This design was run with modified .lib files in place of the original ASAP7 PDK's. Gate delays, capacitances and power were changed (see the excerpt below), so these are not the results of the original ASAP7. The PDK's .lef, .gds and wire RC files are unchanged.

==> src/rtl/arcade_video_timing_if.sv <==
// Video timing bus between the game core and the raster timing generator.
// The master side drives trims and pixel data; the slave side (the generator) drives timing outputs.
interface arcade_video_timing_if #(
    parameter int CW   = 9,
    parameter int RGBW = 12
);
    logic [3:0]      h_trim;
    logic [3:0]      v_trim;
    logic [RGBW-1:0] rgb_in;
    logic            pce;
    logic            pclk;
    logic [CW-1:0]   hpos;
    logic [CW-1:0]   vpos;
    logic [RGBW-1:0] rgb_out;
    logic            hblk;
    logic            vblk;
    logic            hsyn;
    logic            vsyn;
    logic            vbl_irq;
    logic            frame_odd;

    modport master (
        output h_trim, v_trim, rgb_in,
        input  pce, pclk, hpos, vpos, rgb_out, hblk, vblk, hsyn, vsyn, vbl_irq, frame_odd
    );

    modport slave (
        input  h_trim, v_trim, rgb_in,
        output pce, pclk, hpos, vpos, rgb_out, hblk, vblk, hsyn, vsyn, vbl_irq, frame_odd
    );
endinterface

==> src/rtl/arcade_video_timing.sv <==
// Raster timing generator: pixel-enable divider, skip-count H/V counters with one jump each,
// registered blank/sync flags, blanked RGB, VBL interrupt and frame parity.
module arcade_video_timing #(
    parameter int CLK_DIV      = 8,
    parameter int CW           = 9,
    parameter int RGBW         = 12,
    parameter int H_ACT_START  = 1,
    parameter int H_ACT_END    = 290,
    parameter int H_SYNC_START = 311,
    parameter int H_SYNC_END   = 342,
    parameter int H_JUMP_FROM  = 342,
    parameter int H_JUMP_TO    = 471,
    parameter int V_ACT_END    = 223,
    parameter int V_SYNC_START = 234,
    parameter int V_SYNC_END   = 241,
    parameter int V_JUMP_FROM  = 241,
    parameter int V_JUMP_TO    = 491
) (
    input  logic                 mclk_i,
    input  logic                 rst_i,
    arcade_video_timing_if.slave vid
);
    localparam int            DW       = (CLK_DIV > 1) ? $clog2(CLK_DIV) : 1;
    localparam logic [DW-1:0] DIV_LAST = DW'(CLK_DIV - 1);
    localparam logic [DW-1:0] DIV_HALF = DW'(CLK_DIV / 2);
    localparam logic [CW-1:0] CNT_LAST = '1;

    localparam logic [CW-1:0] HAS = CW'(H_ACT_START);
    localparam logic [CW-1:0] HAE = CW'(H_ACT_END);
    localparam logic [CW-1:0] HSS = CW'(H_SYNC_START);
    localparam logic [CW-1:0] HSE = CW'(H_SYNC_END);
    localparam logic [CW-1:0] HJF = CW'(H_JUMP_FROM);
    localparam logic [CW-1:0] HJT = CW'(H_JUMP_TO);
    localparam logic [CW-1:0] VAE = CW'(V_ACT_END);
    localparam logic [CW-1:0] VSS = CW'(V_SYNC_START);
    localparam logic [CW-1:0] VSE = CW'(V_SYNC_END);
    localparam logic [CW-1:0] VJF = CW'(V_JUMP_FROM);
    localparam logic [CW-1:0] VJT = CW'(V_JUMP_TO);

    function automatic logic [CW-1:0] sext_trim(input logic [3:0] t);
        return {{(CW-4){t[3]}}, t};
    endfunction

    logic [DW-1:0]   div_q, div_d;
    logic            pce_q, pce_d;
    logic            pclk_q, pclk_d;
    logic [CW-1:0]   hcnt_q, hcnt_d;
    logic [CW-1:0]   vcnt_q, vcnt_d;
    logic            hblk_q, hblk_d;
    logic            vblk_q, vblk_d;
    logic            hsyn_q, hsyn_d;
    logic            vsyn_q, vsyn_d;
    logic            irq_q, irq_d;
    logic            odd_q, odd_d;
    logic [3:0]      ht_q, ht_d;
    logic [3:0]      vt_q, vt_d;
    logic [RGBW-1:0] rgb_q, rgb_d;

    logic [CW-1:0]   h_sync_on, h_sync_off;
    logic [CW-1:0]   v_sync_on, v_sync_off;
    logic            line_end;
    logic            frame_start;

    // Trimmed sync positions wrap modulo 2^CW.
    assign h_sync_on   = HSS + sext_trim(ht_q);
    assign h_sync_off  = HSE + sext_trim(ht_q);
    assign v_sync_on   = VSS + sext_trim(vt_q);
    assign v_sync_off  = VSE + sext_trim(vt_q);
    assign line_end    = (hcnt_q == CNT_LAST);
    assign frame_start = line_end && (vcnt_q == CNT_LAST);

    always_comb begin
        div_d  = (div_q == DIV_LAST) ? '0 : div_q + DW'(1);
        pce_d  = (div_d == DIV_LAST);
        pclk_d = (div_d < DIV_HALF);
        hcnt_d = hcnt_q;
        vcnt_d = vcnt_q;
        hblk_d = hblk_q;
        vblk_d = vblk_q;
        hsyn_d = hsyn_q;
        vsyn_d = vsyn_q;
        irq_d  = 1'b0;
        odd_d  = odd_q;
        ht_d   = ht_q;
        vt_d   = vt_q;
        rgb_d  = rgb_q;

        if (pce_q) begin
            if (line_end)            hcnt_d = '0;
            else if (hcnt_q == HJF)  hcnt_d = HJT;
            else                     hcnt_d = hcnt_q + CW'(1);

            if (hcnt_q == HAS)       hblk_d = 1'b0;
            else if (hcnt_q == HAE)  hblk_d = 1'b1;

            // Sync release wins so a jump landing on the sync start still ends the pulse.
            if ((hcnt_q == h_sync_off) || (hcnt_q == HJF)) hsyn_d = 1'b1;
            else if (hcnt_q == h_sync_on)                  hsyn_d = 1'b0;

            rgb_d = (hblk_q || vblk_q) ? '0 : vid.rgb_in;

            if (line_end) begin
                if (vcnt_q == CNT_LAST)  vcnt_d = '0;
                else if (vcnt_q == VJF)  vcnt_d = VJT;
                else                     vcnt_d = vcnt_q + CW'(1);

                if (vcnt_q == CNT_LAST) begin
                    vblk_d = 1'b0;
                end else if (vcnt_q == VAE) begin
                    vblk_d = 1'b1;
                    irq_d  = !vblk_q;
                end

                if ((vcnt_q == v_sync_off) || (vcnt_q == VJF)) vsyn_d = 1'b1;
                else if (vcnt_q == v_sync_on)                  vsyn_d = 1'b0;
            end

            if (frame_start) begin
                ht_d  = vid.h_trim;
                vt_d  = vid.v_trim;
                odd_d = !odd_q;
            end
        end
    end

    always_ff @(posedge mclk_i or posedge rst_i) begin
        if (rst_i) begin
            div_q  <= '0;
            pce_q  <= 1'b0;
            pclk_q <= 1'b0;
            hcnt_q <= '0;
            vcnt_q <= '0;
            hblk_q <= 1'b1;
            vblk_q <= 1'b1;
            hsyn_q <= 1'b1;
            vsyn_q <= 1'b1;
            irq_q  <= 1'b0;
            odd_q  <= 1'b0;
            ht_q   <= '0;
            vt_q   <= '0;
            rgb_q  <= '0;
        end else begin
            div_q  <= div_d;
            pce_q  <= pce_d;
            pclk_q <= pclk_d;
            hcnt_q <= hcnt_d;
            vcnt_q <= vcnt_d;
            hblk_q <= hblk_d;
            vblk_q <= vblk_d;
            hsyn_q <= hsyn_d;
            vsyn_q <= vsyn_d;
            irq_q  <= irq_d;
            odd_q  <= odd_d;
            ht_q   <= ht_d;
            vt_q   <= vt_d;
            rgb_q  <= rgb_d;
        end
    end

    assign vid.pce       = pce_q;
    assign vid.pclk      = pclk_q;
    assign vid.hpos      = hcnt_q;
    assign vid.vpos      = vcnt_q;
    assign vid.rgb_out   = rgb_q;
    assign vid.hblk      = hblk_q;
    assign vid.vblk      = vblk_q;
    assign vid.hsyn      = hsyn_q;
    assign vid.vsyn      = vsyn_q;
    assign vid.vbl_irq   = irq_q;
    assign vid.frame_odd = odd_q;
endmodule

==> src/flat_wrapper.sv <==
// flat-port wrapper written by rule: the top's interface ports become plain ports
module arcade_video_timing_flat 
#(
    parameter int CLK_DIV      = 8,
    parameter int CW           = 9,
    parameter int RGBW         = 12,
    parameter int H_ACT_START  = 1,
    parameter int H_ACT_END    = 290,
    parameter int H_SYNC_START = 311,
    parameter int H_SYNC_END   = 342,
    parameter int H_JUMP_FROM  = 342,
    parameter int H_JUMP_TO    = 471,
    parameter int V_ACT_END    = 223,
    parameter int V_SYNC_START = 234,
    parameter int V_SYNC_END   = 241,
    parameter int V_JUMP_FROM  = 241,
    parameter int V_JUMP_TO    = 491
)
  (mclk_i, rst_i, vid_h_trim, vid_v_trim, vid_rgb_in, vid_pce, vid_pclk, vid_hpos, vid_vpos, vid_rgb_out, vid_hblk, vid_vblk, vid_hsyn, vid_vsyn, vid_vbl_irq, vid_frame_odd);
  arcade_video_timing_if #(.CW(CW), .RGBW(RGBW)) vid_i ();
  input  logic mclk_i;
  input  logic rst_i;
  input wire logic [$bits(vid_i.h_trim)-1:0] vid_h_trim;
  input wire logic [$bits(vid_i.v_trim)-1:0] vid_v_trim;
  input wire logic [$bits(vid_i.rgb_in)-1:0] vid_rgb_in;
  output wire logic [$bits(vid_i.pce)-1:0] vid_pce;
  output wire logic [$bits(vid_i.pclk)-1:0] vid_pclk;
  output wire logic [$bits(vid_i.hpos)-1:0] vid_hpos;
  output wire logic [$bits(vid_i.vpos)-1:0] vid_vpos;
  output wire logic [$bits(vid_i.rgb_out)-1:0] vid_rgb_out;
  output wire logic [$bits(vid_i.hblk)-1:0] vid_hblk;
  output wire logic [$bits(vid_i.vblk)-1:0] vid_vblk;
  output wire logic [$bits(vid_i.hsyn)-1:0] vid_hsyn;
  output wire logic [$bits(vid_i.vsyn)-1:0] vid_vsyn;
  output wire logic [$bits(vid_i.vbl_irq)-1:0] vid_vbl_irq;
  output wire logic [$bits(vid_i.frame_odd)-1:0] vid_frame_odd;
  assign vid_i.h_trim = vid_h_trim;
  assign vid_i.v_trim = vid_v_trim;
  assign vid_i.rgb_in = vid_rgb_in;
  assign vid_pce = vid_i.pce;
  assign vid_pclk = vid_i.pclk;
  assign vid_hpos = vid_i.hpos;
  assign vid_vpos = vid_i.vpos;
  assign vid_rgb_out = vid_i.rgb_out;
  assign vid_hblk = vid_i.hblk;
  assign vid_vblk = vid_i.vblk;
  assign vid_hsyn = vid_i.hsyn;
  assign vid_vsyn = vid_i.vsyn;
  assign vid_vbl_irq = vid_i.vbl_irq;
  assign vid_frame_odd = vid_i.frame_odd;
  arcade_video_timing #(.CLK_DIV(CLK_DIV), .CW(CW), .RGBW(RGBW), .H_ACT_START(H_ACT_START), .H_ACT_END(H_ACT_END), .H_SYNC_START(H_SYNC_START), .H_SYNC_END(H_SYNC_END), .H_JUMP_FROM(H_JUMP_FROM), .H_JUMP_TO(H_JUMP_TO), .V_ACT_END(V_ACT_END), .V_SYNC_START(V_SYNC_START), .V_SYNC_END(V_SYNC_END), .V_JUMP_FROM(V_JUMP_FROM), .V_JUMP_TO(V_JUMP_TO)) u_core (.mclk_i(mclk_i), .rst_i(rst_i), .vid(vid_i));
endmodule
==> config.mk <==
export PLATFORM = asap7
export DESIGN_NAME = arcade_video_timing_flat
export DESIGN_NICKNAME = d
export VERILOG_FILES = /design/src/rtl/arcade_video_timing_if.sv /design/src/rtl/arcade_video_timing.sv /design/src/flat_wrapper.sv
export SDC_FILE = /design/constraint.sdc
export NUM_CORES = 1
export LEC_CHECK = 0
export ABC_AREA = 1
export BC_NLDM_LIB_FILES = /design/modified/asap7sc7p5t_AO_RVT_FF_nldm_211120.lib /design/modified/asap7sc7p5t_INVBUF_RVT_FF_nldm_220122.lib /design/modified/asap7sc7p5t_OA_RVT_FF_nldm_211120.lib /design/modified/asap7sc7p5t_SIMPLE_RVT_FF_nldm_211120.lib /design/modified/asap7sc7p5t_SEQ_RVT_FF_nldm_220123.lib
export BUFFER_PORTS_ARGS = -buffer_cell BUFx2_ASAP7_75t_R
export CORE_MARGIN = 1.2
export CORE_UTILIZATION = 40
export CORNER = BC
export DETAILED_ROUTE_END_ITERATION = 7
export SYNTH_ARGS = -nofsm -noshare
export SYNTH_HDL_FRONTEND = slang
export SYNTH_SLANG_ARGS = --single-unit
==> constraint.sdc <==
# times in ps, capacitances in fF
create_clock -name mclk_i -period 910 [get_ports mclk_i]
set_clock_uncertainty 20 [all_clocks]
set_input_delay 227.5 -clock mclk_i [delete_from_list [all_inputs] [get_ports mclk_i]]
set_output_delay 227.5 -clock mclk_i [all_outputs]
set_load 2 [all_outputs]
==> asap7_excerpts/config.mk <==
# Some lines of asap7/config.mk
# A value set with ?= is a default, which the design's own settings replace.
export DONT_USE_CELLS          = *x1p*_ASAP7* *xp*_ASAP7*
export DONT_USE_CELLS          += SDF* ICG*
export IO_PLACER_H             ?= M4
export IO_PLACER_V             ?= M5
export PLACE_DENSITY ?= 0.60
export MIN_ROUTING_LAYER       ?= M2
export MIN_CLK_ROUTING_LAYER   ?= M4
export MAX_ROUTING_LAYER       ?= M7
==> asap7_excerpts/tech.lef <==
# Some lines of asap7/lef/asap7_tech_1x_201209.lef
LAYER M1
  TYPE ROUTING ;
  DIRECTION VERTICAL ;
  PITCH 0.036 ;
  WIDTH 0.018 ;
END M1
LAYER M2
  TYPE ROUTING ;
  DIRECTION HORIZONTAL ;
  WIDTH 0.018 ;
  PITCH 0.045 0.036 ;
END M2
LAYER M3
  TYPE ROUTING ;
  DIRECTION VERTICAL ;
  PITCH 0.036 ;
  WIDTH 0.018 ;
END M3
LAYER M4
  TYPE ROUTING ;
  DIRECTION HORIZONTAL ;
  PITCH 0.048 ;
  WIDTH 0.024 ;
END M4
LAYER M5
  TYPE ROUTING ;
  DIRECTION VERTICAL ;
  PITCH 0.048 ;
  WIDTH 0.024 ;
END M5
LAYER M6
  TYPE ROUTING ;
  DIRECTION HORIZONTAL ;
  PITCH 0.064 ;
  WIDTH 0.032 ;
END M6
LAYER M7
  TYPE ROUTING ;
  DIRECTION VERTICAL ;
  PITCH 0.064 ;
  WIDTH 0.032 ;
  TYPE ROUTING ;
  DIRECTION VERTICAL ;
END M7
# Some lines of asap7/lef/asap7sc7p5t_28_R_1x_220121a.lef
SITE asap7sc7p5t
  CLASS CORE ;
  SIZE 0.054 BY 0.270 ;
END asap7sc7p5t
==> asap7_excerpts/setRC.tcl <==
# Some lines of asap7/setRC.tcl
# Resistance in kohm and capacitance in fF, per um of wire. Final timing uses extracted values instead.
set_layer_rc -layer M2 -resistance 4.62311E-02 -capacitance 1.84542E-01
set_layer_rc -layer M3 -resistance 3.63251E-02 -capacitance 1.53955E-01
set_layer_rc -layer M4 -resistance 2.03083E-02 -capacitance 1.89434E-01
set_layer_rc -layer M5 -resistance 1.93005E-02 -capacitance 1.71593E-01
set_layer_rc -layer M6 -resistance 1.18619E-02 -capacitance 1.76146E-01
set_layer_rc -layer M7 -resistance 1.25311E-02 -capacitance 1.47030E-01
set_wire_rc -signal -resistance 3.23151E-02 -capacitance 1.73323E-01
set_wire_rc -clock -resistance 5.13971E-02 -capacitance 1.44549E-01
==> asap7_excerpts/modified/cells.lib <==
/* modified .lib: these are not the original PDK's values */
/* Excerpt of the modified library that the flow read. It holds, for a selection of cell families,
   the type with the most total area after synthesis of run 1. Some cells of the worst setup path
   after synthesis of run 1 are included. Delay tables are given for some arcs of that path, cut to
   the rows and columns near its slews and loads. The other tables are samples, cut to their first
   index points. All files have the units and conditions of the first. Other cells, attributes and
   tables are omitted. */
/* /design/modified/asap7sc7p5t_AO_RVT_FF_nldm_211120.lib (modified) */
library (asap7sc7p5t_AO_RVT_FF_nldm_211120) {
  delay_model : table_lookup;
  capacitive_load_unit (1,ff);
  leakage_power_unit : "1pW";
  time_unit : "1ps";
  voltage_unit : "1V";
  nom_voltage : 0.77;
  lu_table_template (delay_template_7x7_x1) {
    variable_1 : input_net_transition;
    variable_2 : total_output_net_capacitance;
  }
  cell (AO21x1_ASAP7_75t_R) {
    area : 0.08748;
    leakage_power () {
      value : 179.613;
    }
    pin (Y) {
      direction : output;
      function : "(A1 * A2) + (B)";
      timing () {
        related_pin : "A1";
        timing_sense : positive_unate;
        timing_type : combinational;
        cell_rise (delay_template_7x7_x1) {
          index_1 ("5, 10, 20");
          index_2 ("0.72, 1.44");
          values ( \
            "12.3055, 14.5756", \
            "13.1817, 15.4555", \
            "14.6324, 16.9478" \
          );
        }
      }
    }
    pin (A1) {
      direction : input;
      capacitance : 0.576607;
    }
    pin (A2) {
      direction : input;
      capacitance : 0.589781;
    }
    pin (B) {
      direction : input;
      capacitance : 0.590051;
    }
  }
}
/* /design/modified/asap7sc7p5t_INVBUF_RVT_FF_nldm_220122.lib (modified) */
library (asap7sc7p5t_INVBUF_RVT_FF_nldm_211120) {
  lu_table_template (delay_template_7x7_x1) {
    variable_1 : input_net_transition;
    variable_2 : total_output_net_capacitance;
  }
  power_lut_template (power_template_7x7_x1) {
    variable_1 : input_transition_time;
    variable_2 : total_output_net_capacitance;
  }
  cell (BUFx2_ASAP7_75t_R) {
    area : 0.0729;
    leakage_power () {
      value : 85.239;
    }
    pin (Y) {
      direction : output;
      function : "A";
      timing () {
        related_pin : "A";
        timing_sense : positive_unate;
        timing_type : combinational;
        cell_rise (delay_template_7x7_x1) {
          index_1 ("40, 80, 160");
          index_2 ("2.88, 5.76, 11.52");
          values ( \
            "25.5024, 30.0198, 38.6344", \
            "30.9117, 35.5346, 44.0855", \
            "37.8378, 42.6879, 51.2322" \
          );
        }
      }
    }
    pin (A) {
      direction : input;
      capacitance : 0.594353;
    }
  }
  cell (BUFx6f_ASAP7_75t_R) {
    area : 0.1458;
    pin (Y) {
      direction : output;
      function : "A";
      timing () {
        related_pin : "A";
        timing_sense : positive_unate;
        timing_type : combinational;
        cell_fall (delay_template_7x7_x1) {
          index_1 ("10, 20");
          index_2 ("2.88, 5.76");
          values ( \
            "14.7016, 16.4825", \
            "18.0847, 19.8932" \
          );
        }
      }
    }
    pin (A) {
      direction : input;
      capacitance : 1.37315;
    }
  }
  cell (INVx1_ASAP7_75t_R) {
    area : 0.04374;
    leakage_power () {
      value : 36.5301;
    }
    pin (Y) {
      direction : output;
      function : "!A";
      timing () {
        related_pin : "A";
        timing_sense : negative_unate;
        timing_type : combinational;
        cell_rise (delay_template_7x7_x1) {
          index_1 ("5, 10");
          index_2 ("2.88, 5.76");
          values ( \
            "19.9083, 33.6678", \
            "22.9105, 36.7418" \
          );
        }
      }
      internal_power () {
        related_pin : "A";
        rise_power (power_template_7x7_x1) {
          index_1 ("5, 10");
          index_2 ("0.72, 1.44");
          values ( \
            "0.168603, 0.173646", \
            "0.162336, 0.165371" \
          );
        }
      }
    }
    pin (A) {
      direction : input;
      capacitance : 0.690553;
    }
  }
}
/* /design/modified/asap7sc7p5t_OA_RVT_FF_nldm_211120.lib (modified) */
library (asap7sc7p5t_OA_RVT_FF_nldm_211120) {
  lu_table_template (delay_template_7x7_x1) {
    variable_1 : input_net_transition;
    variable_2 : total_output_net_capacitance;
  }
  cell (OA21x2_ASAP7_75t_R) {
    area : 0.10206;
    leakage_power () {
      value : 220.211;
    }
    pin (Y) {
      direction : output;
      function : "(A1 * B) + (A2 * B)";
      timing () {
        related_pin : "A1";
        timing_sense : positive_unate;
        timing_type : combinational;
        cell_rise (delay_template_7x7_x1) {
          index_1 ("5, 10");
          index_2 ("1.44, 2.88, 5.76");
          values ( \
            "23.6701, 27.5, 34.0601", \
            "25.8819, 29.7126, 36.2676" \
          );
        }
      }
    }
    pin (A1) {
      direction : input;
      capacitance : 0.643091;
    }
    pin (A2) {
      direction : input;
      capacitance : 0.67443;
    }
    pin (B) {
      direction : input;
      capacitance : 0.661774;
    }
  }
}
/* /design/modified/asap7sc7p5t_SIMPLE_RVT_FF_nldm_211120.lib (modified) */
library (asap7sc7p5t_SIMPLE_RVT_FF_nldm_250407) {
  lu_table_template (delay_template_7x7) {
    variable_1 : input_net_transition;
    variable_2 : total_output_net_capacitance;
  }
  power_lut_template (power_template_7x7) {
    variable_1 : input_transition_time;
    variable_2 : total_output_net_capacitance;
  }
  cell (AND3x1_ASAP7_75t_R) {
    area : 0.08748;
    cell_leakage_power : 124.451;
    leakage_power () {
      value : 124.451;
    }
    pin (Y) {
      direction : output;
      function : "(A * B * C)";
      timing () {
        related_pin : "A";
        timing_sense : positive_unate;
        timing_type : combinational;
        cell_rise (delay_template_7x7) {
          index_1 ("5, 10, 20");
          index_2 ("0.72, 1.44, 2.88");
          values ( \
            "22.9292, 26.6558, 33.0191", \
            "24.7572, 28.463, 34.8165", \
            "28.3806, 32.1059, 38.4794" \
          );
        }
      }
    }
    pin (A) {
      direction : input;
      capacitance : 0.672922;
    }
    pin (B) {
      direction : input;
      capacitance : 0.63082;
    }
    pin (C) {
      direction : input;
      capacitance : 0.66478;
    }
  }
  cell (NAND2x1_ASAP7_75t_R) {
    area : 0.08748;
    cell_leakage_power : 103.692;
    leakage_power () {
      value : 103.692;
    }
    pin (Y) {
      direction : output;
      function : "(!A) + (!B)";
      timing () {
        related_pin : "A";
        timing_sense : negative_unate;
        timing_type : combinational;
        cell_rise (delay_template_7x7) {
          index_1 ("5, 10, 20");
          index_2 ("0.72, 1.44, 2.88");
          values ( \
            "11.7875, 14.8309, 20.7469", \
            "14.2788, 17.3405, 23.2967", \
            "18.6873, 22.3302, 28.5213" \
          );
        }
      }
    }
    pin (A) {
      direction : input;
      capacitance : 1.02503;
    }
    pin (B) {
      direction : input;
      capacitance : 1.02652;
    }
  }
  cell (NOR2x1_ASAP7_75t_R) {
    area : 0.08748;
    cell_leakage_power : 96.3331;
    leakage_power () {
      value : 96.3331;
    }
    pin (Y) {
      direction : output;
      function : "(!A * !B)";
      timing () {
        related_pin : "A";
        timing_sense : negative_unate;
        timing_type : combinational;
        cell_rise (delay_template_7x7) {
          index_1 ("5, 10");
          index_2 ("0.72, 1.44, 2.88");
          values ( \
            "12.9051, 16.4981, 23.5256", \
            "15.2232, 18.9308, 25.9934" \
          );
        }
      }
    }
    pin (A) {
      direction : input;
      capacitance : 1.07855;
    }
    pin (B) {
      direction : input;
      capacitance : 1.09315;
    }
  }
  cell (OR4x1_ASAP7_75t_R) {
    area : 0.10206;
    cell_leakage_power : 140.678;
    leakage_power () {
      value : 140.678;
    }
    pin (Y) {
      direction : output;
      function : "(A) + (B) + (C) + (D)";
      timing () {
        related_pin : "A";
        timing_sense : positive_unate;
        timing_type : combinational;
        cell_rise (delay_template_7x7) {
          index_1 ("5, 10, 20");
          index_2 ("0.72, 1.44");
          values ( \
            "11.7808, 14.2133", \
            "13.4641, 15.8995", \
            "15.7845, 18.2684" \
          );
        }
      }
    }
    pin (A) {
      direction : input;
      capacitance : 0.571529;
    }
    pin (B) {
      direction : input;
      capacitance : 0.533871;
    }
    pin (C) {
      direction : input;
      capacitance : 0.532731;
    }
    pin (D) {
      direction : input;
      capacitance : 0.548485;
    }
  }
  cell (TIEHIx1_ASAP7_75t_R) {
    area : 0.04374;
    cell_leakage_power : 0.882143;
    leakage_power () {
      value : 0.882143;
    }
    pin (H) {
      direction : output;
      function : "1";
    }
  }
  cell (XOR2x2_ASAP7_75t_R) {
    area : 0.16038;
    cell_leakage_power : 186.11;
    leakage_power () {
      value : 186.11;
    }
    pin (Y) {
      direction : output;
      function : "(A * !B) + (!A * B)";
      timing () {
        related_pin : "A";
        timing_sense : non_unate;
        timing_type : combinational;
        cell_rise (delay_template_7x7) {
          index_1 ("5, 10");
          index_2 ("1.44, 2.88, 5.76");
          values ( \
            "29.808, 33.1441, 38.823", \
            "31.7015, 35.0429, 40.7206" \
          );
        }
      }
      internal_power () {
        related_pin : "B";
        rise_power (power_template_7x7) {
          index_1 ("5, 10, 20");
          index_2 ("1.44, 2.88");
          values ( \
            "1.43084, 1.44579", \
            "1.41729, 1.43526", \
            "1.40962, 1.42647" \
          );
        }
      }
    }
    pin (A) {
      direction : input;
      capacitance : 0.955993;
    }
    pin (B) {
      direction : input;
      capacitance : 1.03847;
    }
  }
}
/* /design/modified/asap7sc7p5t_SEQ_RVT_FF_nldm_220123.lib (modified) */
library (asap7sc7p5t_SEQ_RVT_FF_nldm_220123) {
  lu_table_template (delay_template_7x7) {
    variable_1 : input_net_transition;
    variable_2 : total_output_net_capacitance;
  }
  power_lut_template (passive_power_template_7x1) {
    variable_1 : input_transition_time;
  }
  cell (DFFASRHQNx1_ASAP7_75t_R) {
    area : 0.37908;
    leakage_power () {
      value : 265.033;
    }
    pin (QN) {
      direction : output;
      function : "IQN";
      timing () {
        related_pin : "CLK";
        timing_sense : non_unate;
        timing_type : rising_edge;
        cell_fall (delay_template_7x7) {
          index_1 ("5, 10");
          index_2 ("0.72, 1.44");
          values ( \
            "37.2528, 41.2495", \
            "38.8157, 42.8175" \
          );
        }
      }
    }
    pin (CLK) {
      direction : input;
      capacitance : 0.623908;
      internal_power () {
        when : "(!D * !RESETN * !SETN * !QN)";
        rise_power (passive_power_template_7x1) {
          index_1 ("5, 10, 20");
          values ( \
            "0.34788, 0.342846, 0.337971" \
          );
        }
      }
    }
    pin (D) {
      direction : input;
      capacitance : 0.773052;
    }
    pin (RESETN) {
      direction : input;
      capacitance : 0.995607;
    }
    pin (SETN) {
      direction : input;
      capacitance : 1.44393;
    }
    ff (IQN,IQNN) {
      clear : "!SETN";
      clocked_on : "CLK";
      next_state : "!D";
      preset : "!RESETN";
    }
  }
}
(results with the modified .lib)
# Use of the excerpt's cells after synthesis of run 1
# synth_cell_usage
cell	count	total_area_um2
DFFASRHQNx1	49	18.575
XOR2x2	23	3.689
INVx1	68	2.974
AO21x1	30	2.624
NAND2x1	26	2.274
AND3x1	16	1.400
OR4x1	13	1.327
NOR2x1	8	0.700
BUFx2	4	0.292
OA21x2	2	0.204
BUFx6f	1	0.146
TIEHIx1	1	0.044
other types (19)	68	8.223
all cells	309	42.472

# Worst setup path after synthesis of run 1, arc by arc
# OpenSTA, ideal clock, no wires.
# synth_launch
path_kind	reg2out
launch_clk_at_ps	0.0
# synth_path_arcs
cell	pins	edges	input_slew_ps	fanout	load_fF	cell_delay_ps
DFFASRHQNx1	CLK -> QN	rise -> fall	0.0	1	1.37	39.3
BUFx6f	A -> Y	fall -> fall	19.0	9	5.51	19.4
INVx1	A -> Y	fall -> rise	9.2	7	4.82	31.8
BUFx2	A -> Y	rise -> rise	55.2	10	7.71	35.0
# synth_path_end
arrival_time_ps	125.5
t_required_ps	662.5
slack_ps	537.0

(results with the modified .lib)
==> run summary, run 1 <==
In this run the core area contains 37 standard-cell rows. TritonCTS built the clock tree. The minimum setup slack among reg-to-reg paths is 544 ps, and the final period utilization is 59.3%. After clock tree synthesis, the clock-pin slew on the worst setup and hold paths is 45 ps. The top-level port count was 60.

The first global-routing pass estimated 1300 um of wire. For the overall track demand over capacity in global routing, the log shows 6.11%. The average instance in the mapped netlist occupies 0.137 um^2. The power density over cell area was 2210 nW/um^2; the number of design rule violations left after detail routing was 0.

Setup violations remaining at the end of the flow were counted as 0. The detailed router finished its first iteration with 55 violations. The stage delay of the slowest cell on the critical path was 113 ps; the overall routed net length was 791 um. Counting instances, the worst hold path has a depth of 0. Number of pins exceeding their max-slew limit in the final report: 0. Capture instance of the worst register-to-register path: u_core.vid.vsyn. The count of nets left with antenna violations once routing finished came out at 0. In this run the cell area of the synthesized design comes to 42.5 um^2. For the number of maximum-capacitance constraint violations, the log shows 0. Hold repair after CTS inserted 0 buffers.

Share of the synthesized netlist area taken by xor and xnor gates: 10.6%. After detailed routing, the average wire length per cell comes to 1.60 um. For the pin with the worst max-slew slack, the measured transition is 163 ps. The final total negative setup slack was 0 ps.

In this run the tightest slew margin relative to its limit is 49.1%. Number of clock buffers inserted by TritonCTS: 5. The logs give 0.971 mV for the maximum vdd drop and 2 for the total number of H-tree levels.

Proportion of synthesized chip area in sequential cells: 43.7%. In this run the critical register-to-register path is launched from u_core.vid.pce. Buffers added to address setup during post-CTS repair amount to 0. Peak fanout along the critical path: 18. The logs give 0.0724 mW for the cell-internal power and 493 for the count of placed standard cells in the final layout, fillers left out. The remaining global-route overflow is 0, and the post-synthesis simple-gate area fraction is 19.8%. The synthesized design contains 49 register bits. The final period demand of the worst path is 540 ps. The die covers 161 um^2. Switching share of power: 36.3%.

Setup repair after global routing left no endpoint under its margin. Data arrival at the endpoint of the critical path: 292 ps. The part of the power in registers was 51.4%.

The critical path goes through INVx1, BUFx2. The flow ran to the end, and the final reports show no timing, DRC or antenna violations. The required time at the endpoint of the critical path is 663 ps.

The total area inside the core boundary comes to 102 um^2. Dominant combinational cell family by area after synthesis: simple AND/OR/NAND/NOR gates. The tools report the count of clock tree sinks as 49. The biggest area consumer among synthesized cells was DFFASRHQNx1.

By count the netlist is led by 68 x INVx1, 49 x DFFASRHQNx1, 30 x AO21x1. The tools report the effective utilization at floorplan as 41.4%. The slowest cell on the critical path is INVx1. The horizontal die dimension was 12.7 um. The final net count came out at 440.

The startpoint identified for the worst hold timing path is u_core.div_q[0]. Gates resized during post-CTS repair numbered 0. The final route contains 2872 vias. The logs give 0 for the number of failing hold endpoints at the final stage and 605 um for the placed wire-length estimate after detailed placement. The depth of the worst register-to-register path is 7, and the cell count after synthesis is 309.

The diode insertion count for antenna repair was 0; the combinational share of power was 9.0%. The tools report the endpoint type of the worst setup path as an output pin. Entering global routing, the biggest net connects 50 pins. Among cell families on the critical path, the largest total delay comes from buffers and inverters.

The netlist uses 31 different library cells. The number of buffers and inverters on the critical path is 2. In this run the static leakage power is 40.4 nW. The most used flip-flop cell after synthesis is DFFASRHQNx1. The die is 12.7 um tall.

The synthesized netlist devotes 17.0% of its cell area to compound gates. The tools report the buffer cell driving the clock tree root as BUFx2. For the worst-skew pair, the clock arrives at the later sink with an insertion delay of 51 ps. For hold timing, the worst endpoint is u_core.div_q[0]. The tools report the switching power as 0.0412 mW.

Dividing the detail-routed via count by the number of cells gives 5.83. The count of synthesis-stage warnings from yosys was 1. Based on the critical path, the design can be clocked at up to 1850 MHz. The synthesized netlist devotes 0% of its cell area to adder and majority cells. Yosys instantiated no cell more often than INVx1. The number of global-route vias before repair is 2786. By area the synthesized netlist is led by DFFASRHQNx1 44%, XOR2x2 8.7%, INVx1 7.0%. At the end of routability-driven placement, the weighted congestion stood at 0.574.

The total design power is 0.114 mW. STA classifies the critical path startpoint as a flip-flop. The port buffer count came out at 59. The first detailed-routing pass ran for 3 iterations. The worst min-delay path category was flip-flop to flip-flop.

The logs give 485 for the count of placed standard cells including taps and 2 for the number of buffers on the longest clock path. The type of the worst setup path is flip-flop to output pin. Compared with the post-synthesis result, the final layout area differs by 21.1%. Of all flip-flops after synthesis, the portion carrying an async set or reset was 100%.

The share of synthesized area in the top cell type comes to 43.7%. The part of the power in the clock network was 39.6%; the share of cells above drive strength 1 was 28.4%.
-- final cells by class --
type | count | area, um^2
Clock inverter | 3 | 0.496
Timing Repair Buffer | 60 | 4.39
Inverter | 71 | 3.19
Multi-Input combinational cell | 182 | 20.1
Clock buffer | 5 | 0.365
Fill cell | 608 | 51.1
Tap cell | 74 | 2.16
Tie cell | 49 | 2.14
Sequential cell | 49 | 18.6
-- worst max-delay path by stage --
stage | endpoint | cells past startpoint | startpoint
5_1_grt | vid_pce | 2 | u_core.vid.pce
2_1_floorplan | u_core.vid.hblk | 1 | rst_i
4_1_cts | vid_pce | 2 | u_core.vid.pce
6_report | vid_pce | 2 | u_core.vid.pce
3_5_place_dp | vid_pce | 2 | u_core.vid.pce
3_3_place_gp | vid_pce | 2 | u_core.vid.pce
-- layout by cell type (no fill, tap or decap), types with 2 or more instances in the layout --
cell type	Yosys	final
OR3x1	4	4
BUFx2	4	64
AND3x1	16	16
XOR2x2	23	23
DFFASRHQNx1	49	49
AOI211x1	5	5
TIEHIx1	1	49
AO21x1	30	30
AND4x1	3	3
XNOR2x2	4	4
INVx1	68	67
AOI22x1	4	4
OA21x2	2	2
NAND2x2	2	2
OR4x1	13	13
NAND2x1	26	26
NOR2x2	2	2
AND2x2	7	7
INVx2	2	3
NOR2x1	8	8
OR2x2	5	5
AOI21x1	22	22
-- per-stage QoR --
| stage | hold WS, ps | util, % | instance area (um^2) | setup slack [ps] |
|---|---|---|---|---|
| CTS | 18.6 | 50.2 | 51.4 | 368 |
| global placement | 20.5 | 49.3 | 50.6 | 436 |
| finish | 18.3 | 50.2 | 51.4 | 370 |
| global route | 20.1 | 50.2 | 51.4 | 354 |
| detailed placement | 20.4 | 49.3 | 50.6 | 431 |
| floorplan | 17.8 | - | 44.6 | 362 |
-- power by group through the flow --
stage	clock network, mW	logic [mW]	registers [mW]
finish	0.0450	0.0102	0.0584
global route	0.0482	0.0109	0.0586
CTS	0.0459	0.0103	0.0584
detailed placement	0	0.0102	0.0601
global placement	0	0.0102	0.0601
floorplan	0	0.00642	0.0605
-- state kept, by name, summed over array words and instances (netlist names), 3 cells and up --
register and count:
u_core.div_q 3, u_core.ht_q 4, u_core.vid.hpos 9, u_core.vid.rgb_out 12
u_core.vid.vpos 9, u_core.vt_q 4
-- layer usage --
metal	routed length (um)	up-vias	global-route usage, %
M7	0	-	0
M6	0	0	0
M5	38	0	2.20
M4	51	43	1.99
M3	377	110	12.0
M2	323	1572	13.8
M1	-	1147	-
-- logic make-up after synthesis --
kind of cell	count (synthesis)
and+or+nand+nor	89
buffers and inverters	77
AOI/OAI and AO/OA	65
DFF	49
xor gates and xnor gates	28
other	1
Note: power is estimated with default switching activity, not from simulation.
==> run 2, diff against run 1 <==
==> constraint.sdc (replaced) <==
# times in ps, capacitances in fF
create_clock -name mclk_i -period 500 [get_ports mclk_i]
set_clock_uncertainty 20 [all_clocks]
set_input_delay 125 -clock mclk_i [delete_from_list [all_inputs] [get_ports mclk_i]]
set_output_delay 125 -clock mclk_i [all_outputs]
set_load 2 [all_outputs]
(results with the modified .lib)
==> run 2 against run 1 <==
Die area is the same. Register-to-register slack lost 380 ps. Largest cell class unchanged. Via count is 1.9% higher. Power rose by 78%.
==> run summary, run 2 (synthesis gave the netlist of run 1 again) <==
For the overall routed net length, the log shows 823 um. The iteration-0 DRC count of the detailed router was 71; the placed wire-length estimate after detailed placement was 647 um. The analysis attributes to cell leakage a power of 40.6 nW. Traced cell by cell, the critical path runs through INVx1, BUFx2. The logs give 2780 MHz for the maximum clock frequency and 0 for the number of failing hold endpoints at the final stage. The remaining global-route overflow is 0, and the normalized max-slew margin is 47.3%. Subtracting the final worst setup slack from the clock period gives 360 ps.

The largest individual stage delay along the critical path comes from the cell DFFASRHQNx1. The die covers 161 um^2. In this run the critical register-to-register path is captured at u_core.vid.vsyn. After floorplanning, the core was sized to cover 102 um^2. The part of the power in the clock network was 38.0%; the later-pin clock latency in the skew report was 50 ps. Data on the critical path is required at its endpoint by 355 ps. Number of pins exceeding their max-slew limit in the final report: 0. The tools report the total setup buffers inserted after CTS as 0.

For this block, the via count after detailed routing is 2927. The path class of the tightest hold or removal check is flip-flop to flip-flop. Setup slack on the worst reg-to-reg path comes out at 162 ps.

The endpoint with the worst hold slack was u_core.div_q[0]. The type of the worst setup path was flip-flop to output pin. For this run, the share of the core covered by cells in the final layout is 50.2%. The library cells used most frequently in the layout, excluding fill and tap cells, are 67 x INVx1, 64 x BUFx2, 49 x DFFASRHQNx1, 49 x TIEHIx1, 30 x AO21x1. The average wire per cell in the routed design was 1.66 um; the final total negative setup slack was 0 ps. Kind of cell with the highest combined delay on the critical path: buffers and inverters. The routability congestion estimate was 0.582. The die height is 12.7 um. Registers are responsible for 52.6% of the overall power.

Cells with a size suffix above 1 make up 28.9% of the layout. The maximum vdd drop is 1.71 mV. In the routed design, unresolved DRC markers number 0.

The tools report the number of gates given a new drive strength after cts as 0. For the worst flop-to-flop path, the logic depth is 7. Diode insertion count for antenna repair: 0. Number of global-route vias before repair: 2819. Compared with the post-synthesis result, the final layout area differs by 21.1%. The floorplan has 37 rows.

The post-route M2 wirelength was 336 um. The internal power of the cells totals 0.130 mW. Critical path launch point type: a flip-flop.

On the worst path, the slowest cell contributes a delay of 76 ps. The run gives 41.4% as the effective utilization at floorplan. The flow ran to the end, and the final reports show no timing, DRC or antenna violations. Net switching is 35.5% of the power.

Entering global routing, the biggest net connects 23 pins. The data arrival at the endpoint of the critical path is 215 ps, and the M3 wirelength from detailed routing is 397 um. The count of clock tree sinks is 49. The filler cell count in the final layout is 615.

The worst setup path is captured at an output pin. The final period utilization works out to 72.1%. The total number of H-tree levels came out at 2. Leaving out fill and tap cells, the most frequent cell in the layout is INVx1. The combinational share of power is 9.4%, and the peak fanout along the critical path is 9. For this run, the total global-route usage over all layers was measured as 6.26%.

The first detailed-routing pass ran for 4 iterations. The number of flip-flops under the largest register name is 12, and the hold buffer count at CTS is 0. Once detail routing completed, the nets flagged for antenna violations numbered 0. The port buffer count works out to 59. The logs give 0.0716 mW for the switching power and 443 for the final net count.

At the pin with the least slew margin, the transition time is 169 ps. Wire segments on M4 add up to 54 um in the final route. Buffer cell driving the clock tree root: BUFx2. Setup violations remaining at the end of the flow were counted as 0. The number of clock buffers added by TritonCTS is 5. Critical register-to-register path startpoint: u_core.vid.hpos[5]. The CTS clock-pin slew for the worst setup and hold paths was 44 ps.

TritonCTS built the clock tree. The horizontal die dimension is 12.7 um, and the number of maximum-capacitance constraint violations is 0. The first global-routing pass estimated 1330 um of wire. In this run the count of I/O pins placed on the die edge is 60. In the routed layout, each cell is associated on average with a via count of 5.90. The tools report the number of buffers on the longest clock path as 2. The worst hold path passes through 0 cells. For this design the ratio of total power to cell area is 3920 nW/um^2. Setup repair after global routing left no endpoint under its margin. The critical path contains buffers and inverters numbering 2 combined. The start point of the worst min-delay path was u_core.div_q[0].
-- run 2: cell count changes in the layout (fill, tap and decap cells not counted), sizes merged --
cell     delta
INV         +1
CKINVDC     -1
BUF         +3
-- run 2: per-layer routing --
metal	GRT usage, %	part of all wire [%]	vias to the layer above
M1	-	-	1154
M2	14.5	41	1595
M3	12.3	48	133
M4	1.80	6.6	45
M5	2.13	4.4	0
M6	0	0	0
M7	0	0	-
-- run 2: final cells by class --
cell class                 count  area (um^2)  area share (%)
multi-input combinational    182         20.1            39.1
sequential                    49         18.6            36.1
timing repair buffer          63         4.65            9.04
inverter                      71         3.19            6.21
tap                           74         2.16            4.19
tie                           49         2.14            4.17
clock buffer                   5        0.365           0.708
clock inverter                 3        0.248           0.482
-- run 2: per-stage QoR --
step           total power [mW]  setup slack (ps)  area (um^2)  cells  hold WS (ps)
6_report                  0.202               140         51.5    496          19.3
5_1_grt                   0.209               132         51.5    496          21.2
4_1_cts                   0.204               140         51.5    496          19.8
3_5_place_dp              0.128               170         50.8    488          21.4
3_3_place_gp              0.128               172         50.8    488          20.3
2_1_floorplan             0.122              54.3         44.6    357          17.8
-- run 2: power groups by stage --
stage	Combinational, mW	Sequential (mW)	Clock (mW)
CTS	0.0190	0.106	0.0787
detailed placement	0.0190	0.109	0
floorplan	0.0117	0.110	0
finish	0.0190	0.106	0.0766
global placement	0.0189	0.109	0
global route	0.0202	0.106	0.0820
-- run 2: worst max-delay path by stage --
stage	from	end	slack, ps	depth (start not counted)
3_5_place_dp	u_core.vid.pce	u_core.vid.frame_odd	170	7
4_1_cts	u_core.vid.vpos[4]	vid_vpos[4]	140	2
2_1_floorplan	rst_i	u_core.vid.hblk	54	1
6_report	u_core.vid.vpos[4]	vid_vpos[4]	140	2
3_3_place_gp	u_core.vid.pce	u_core.vid.frame_odd	172	7
5_1_grt	u_core.vid.vpos[4]	vid_vpos[4]	132	2
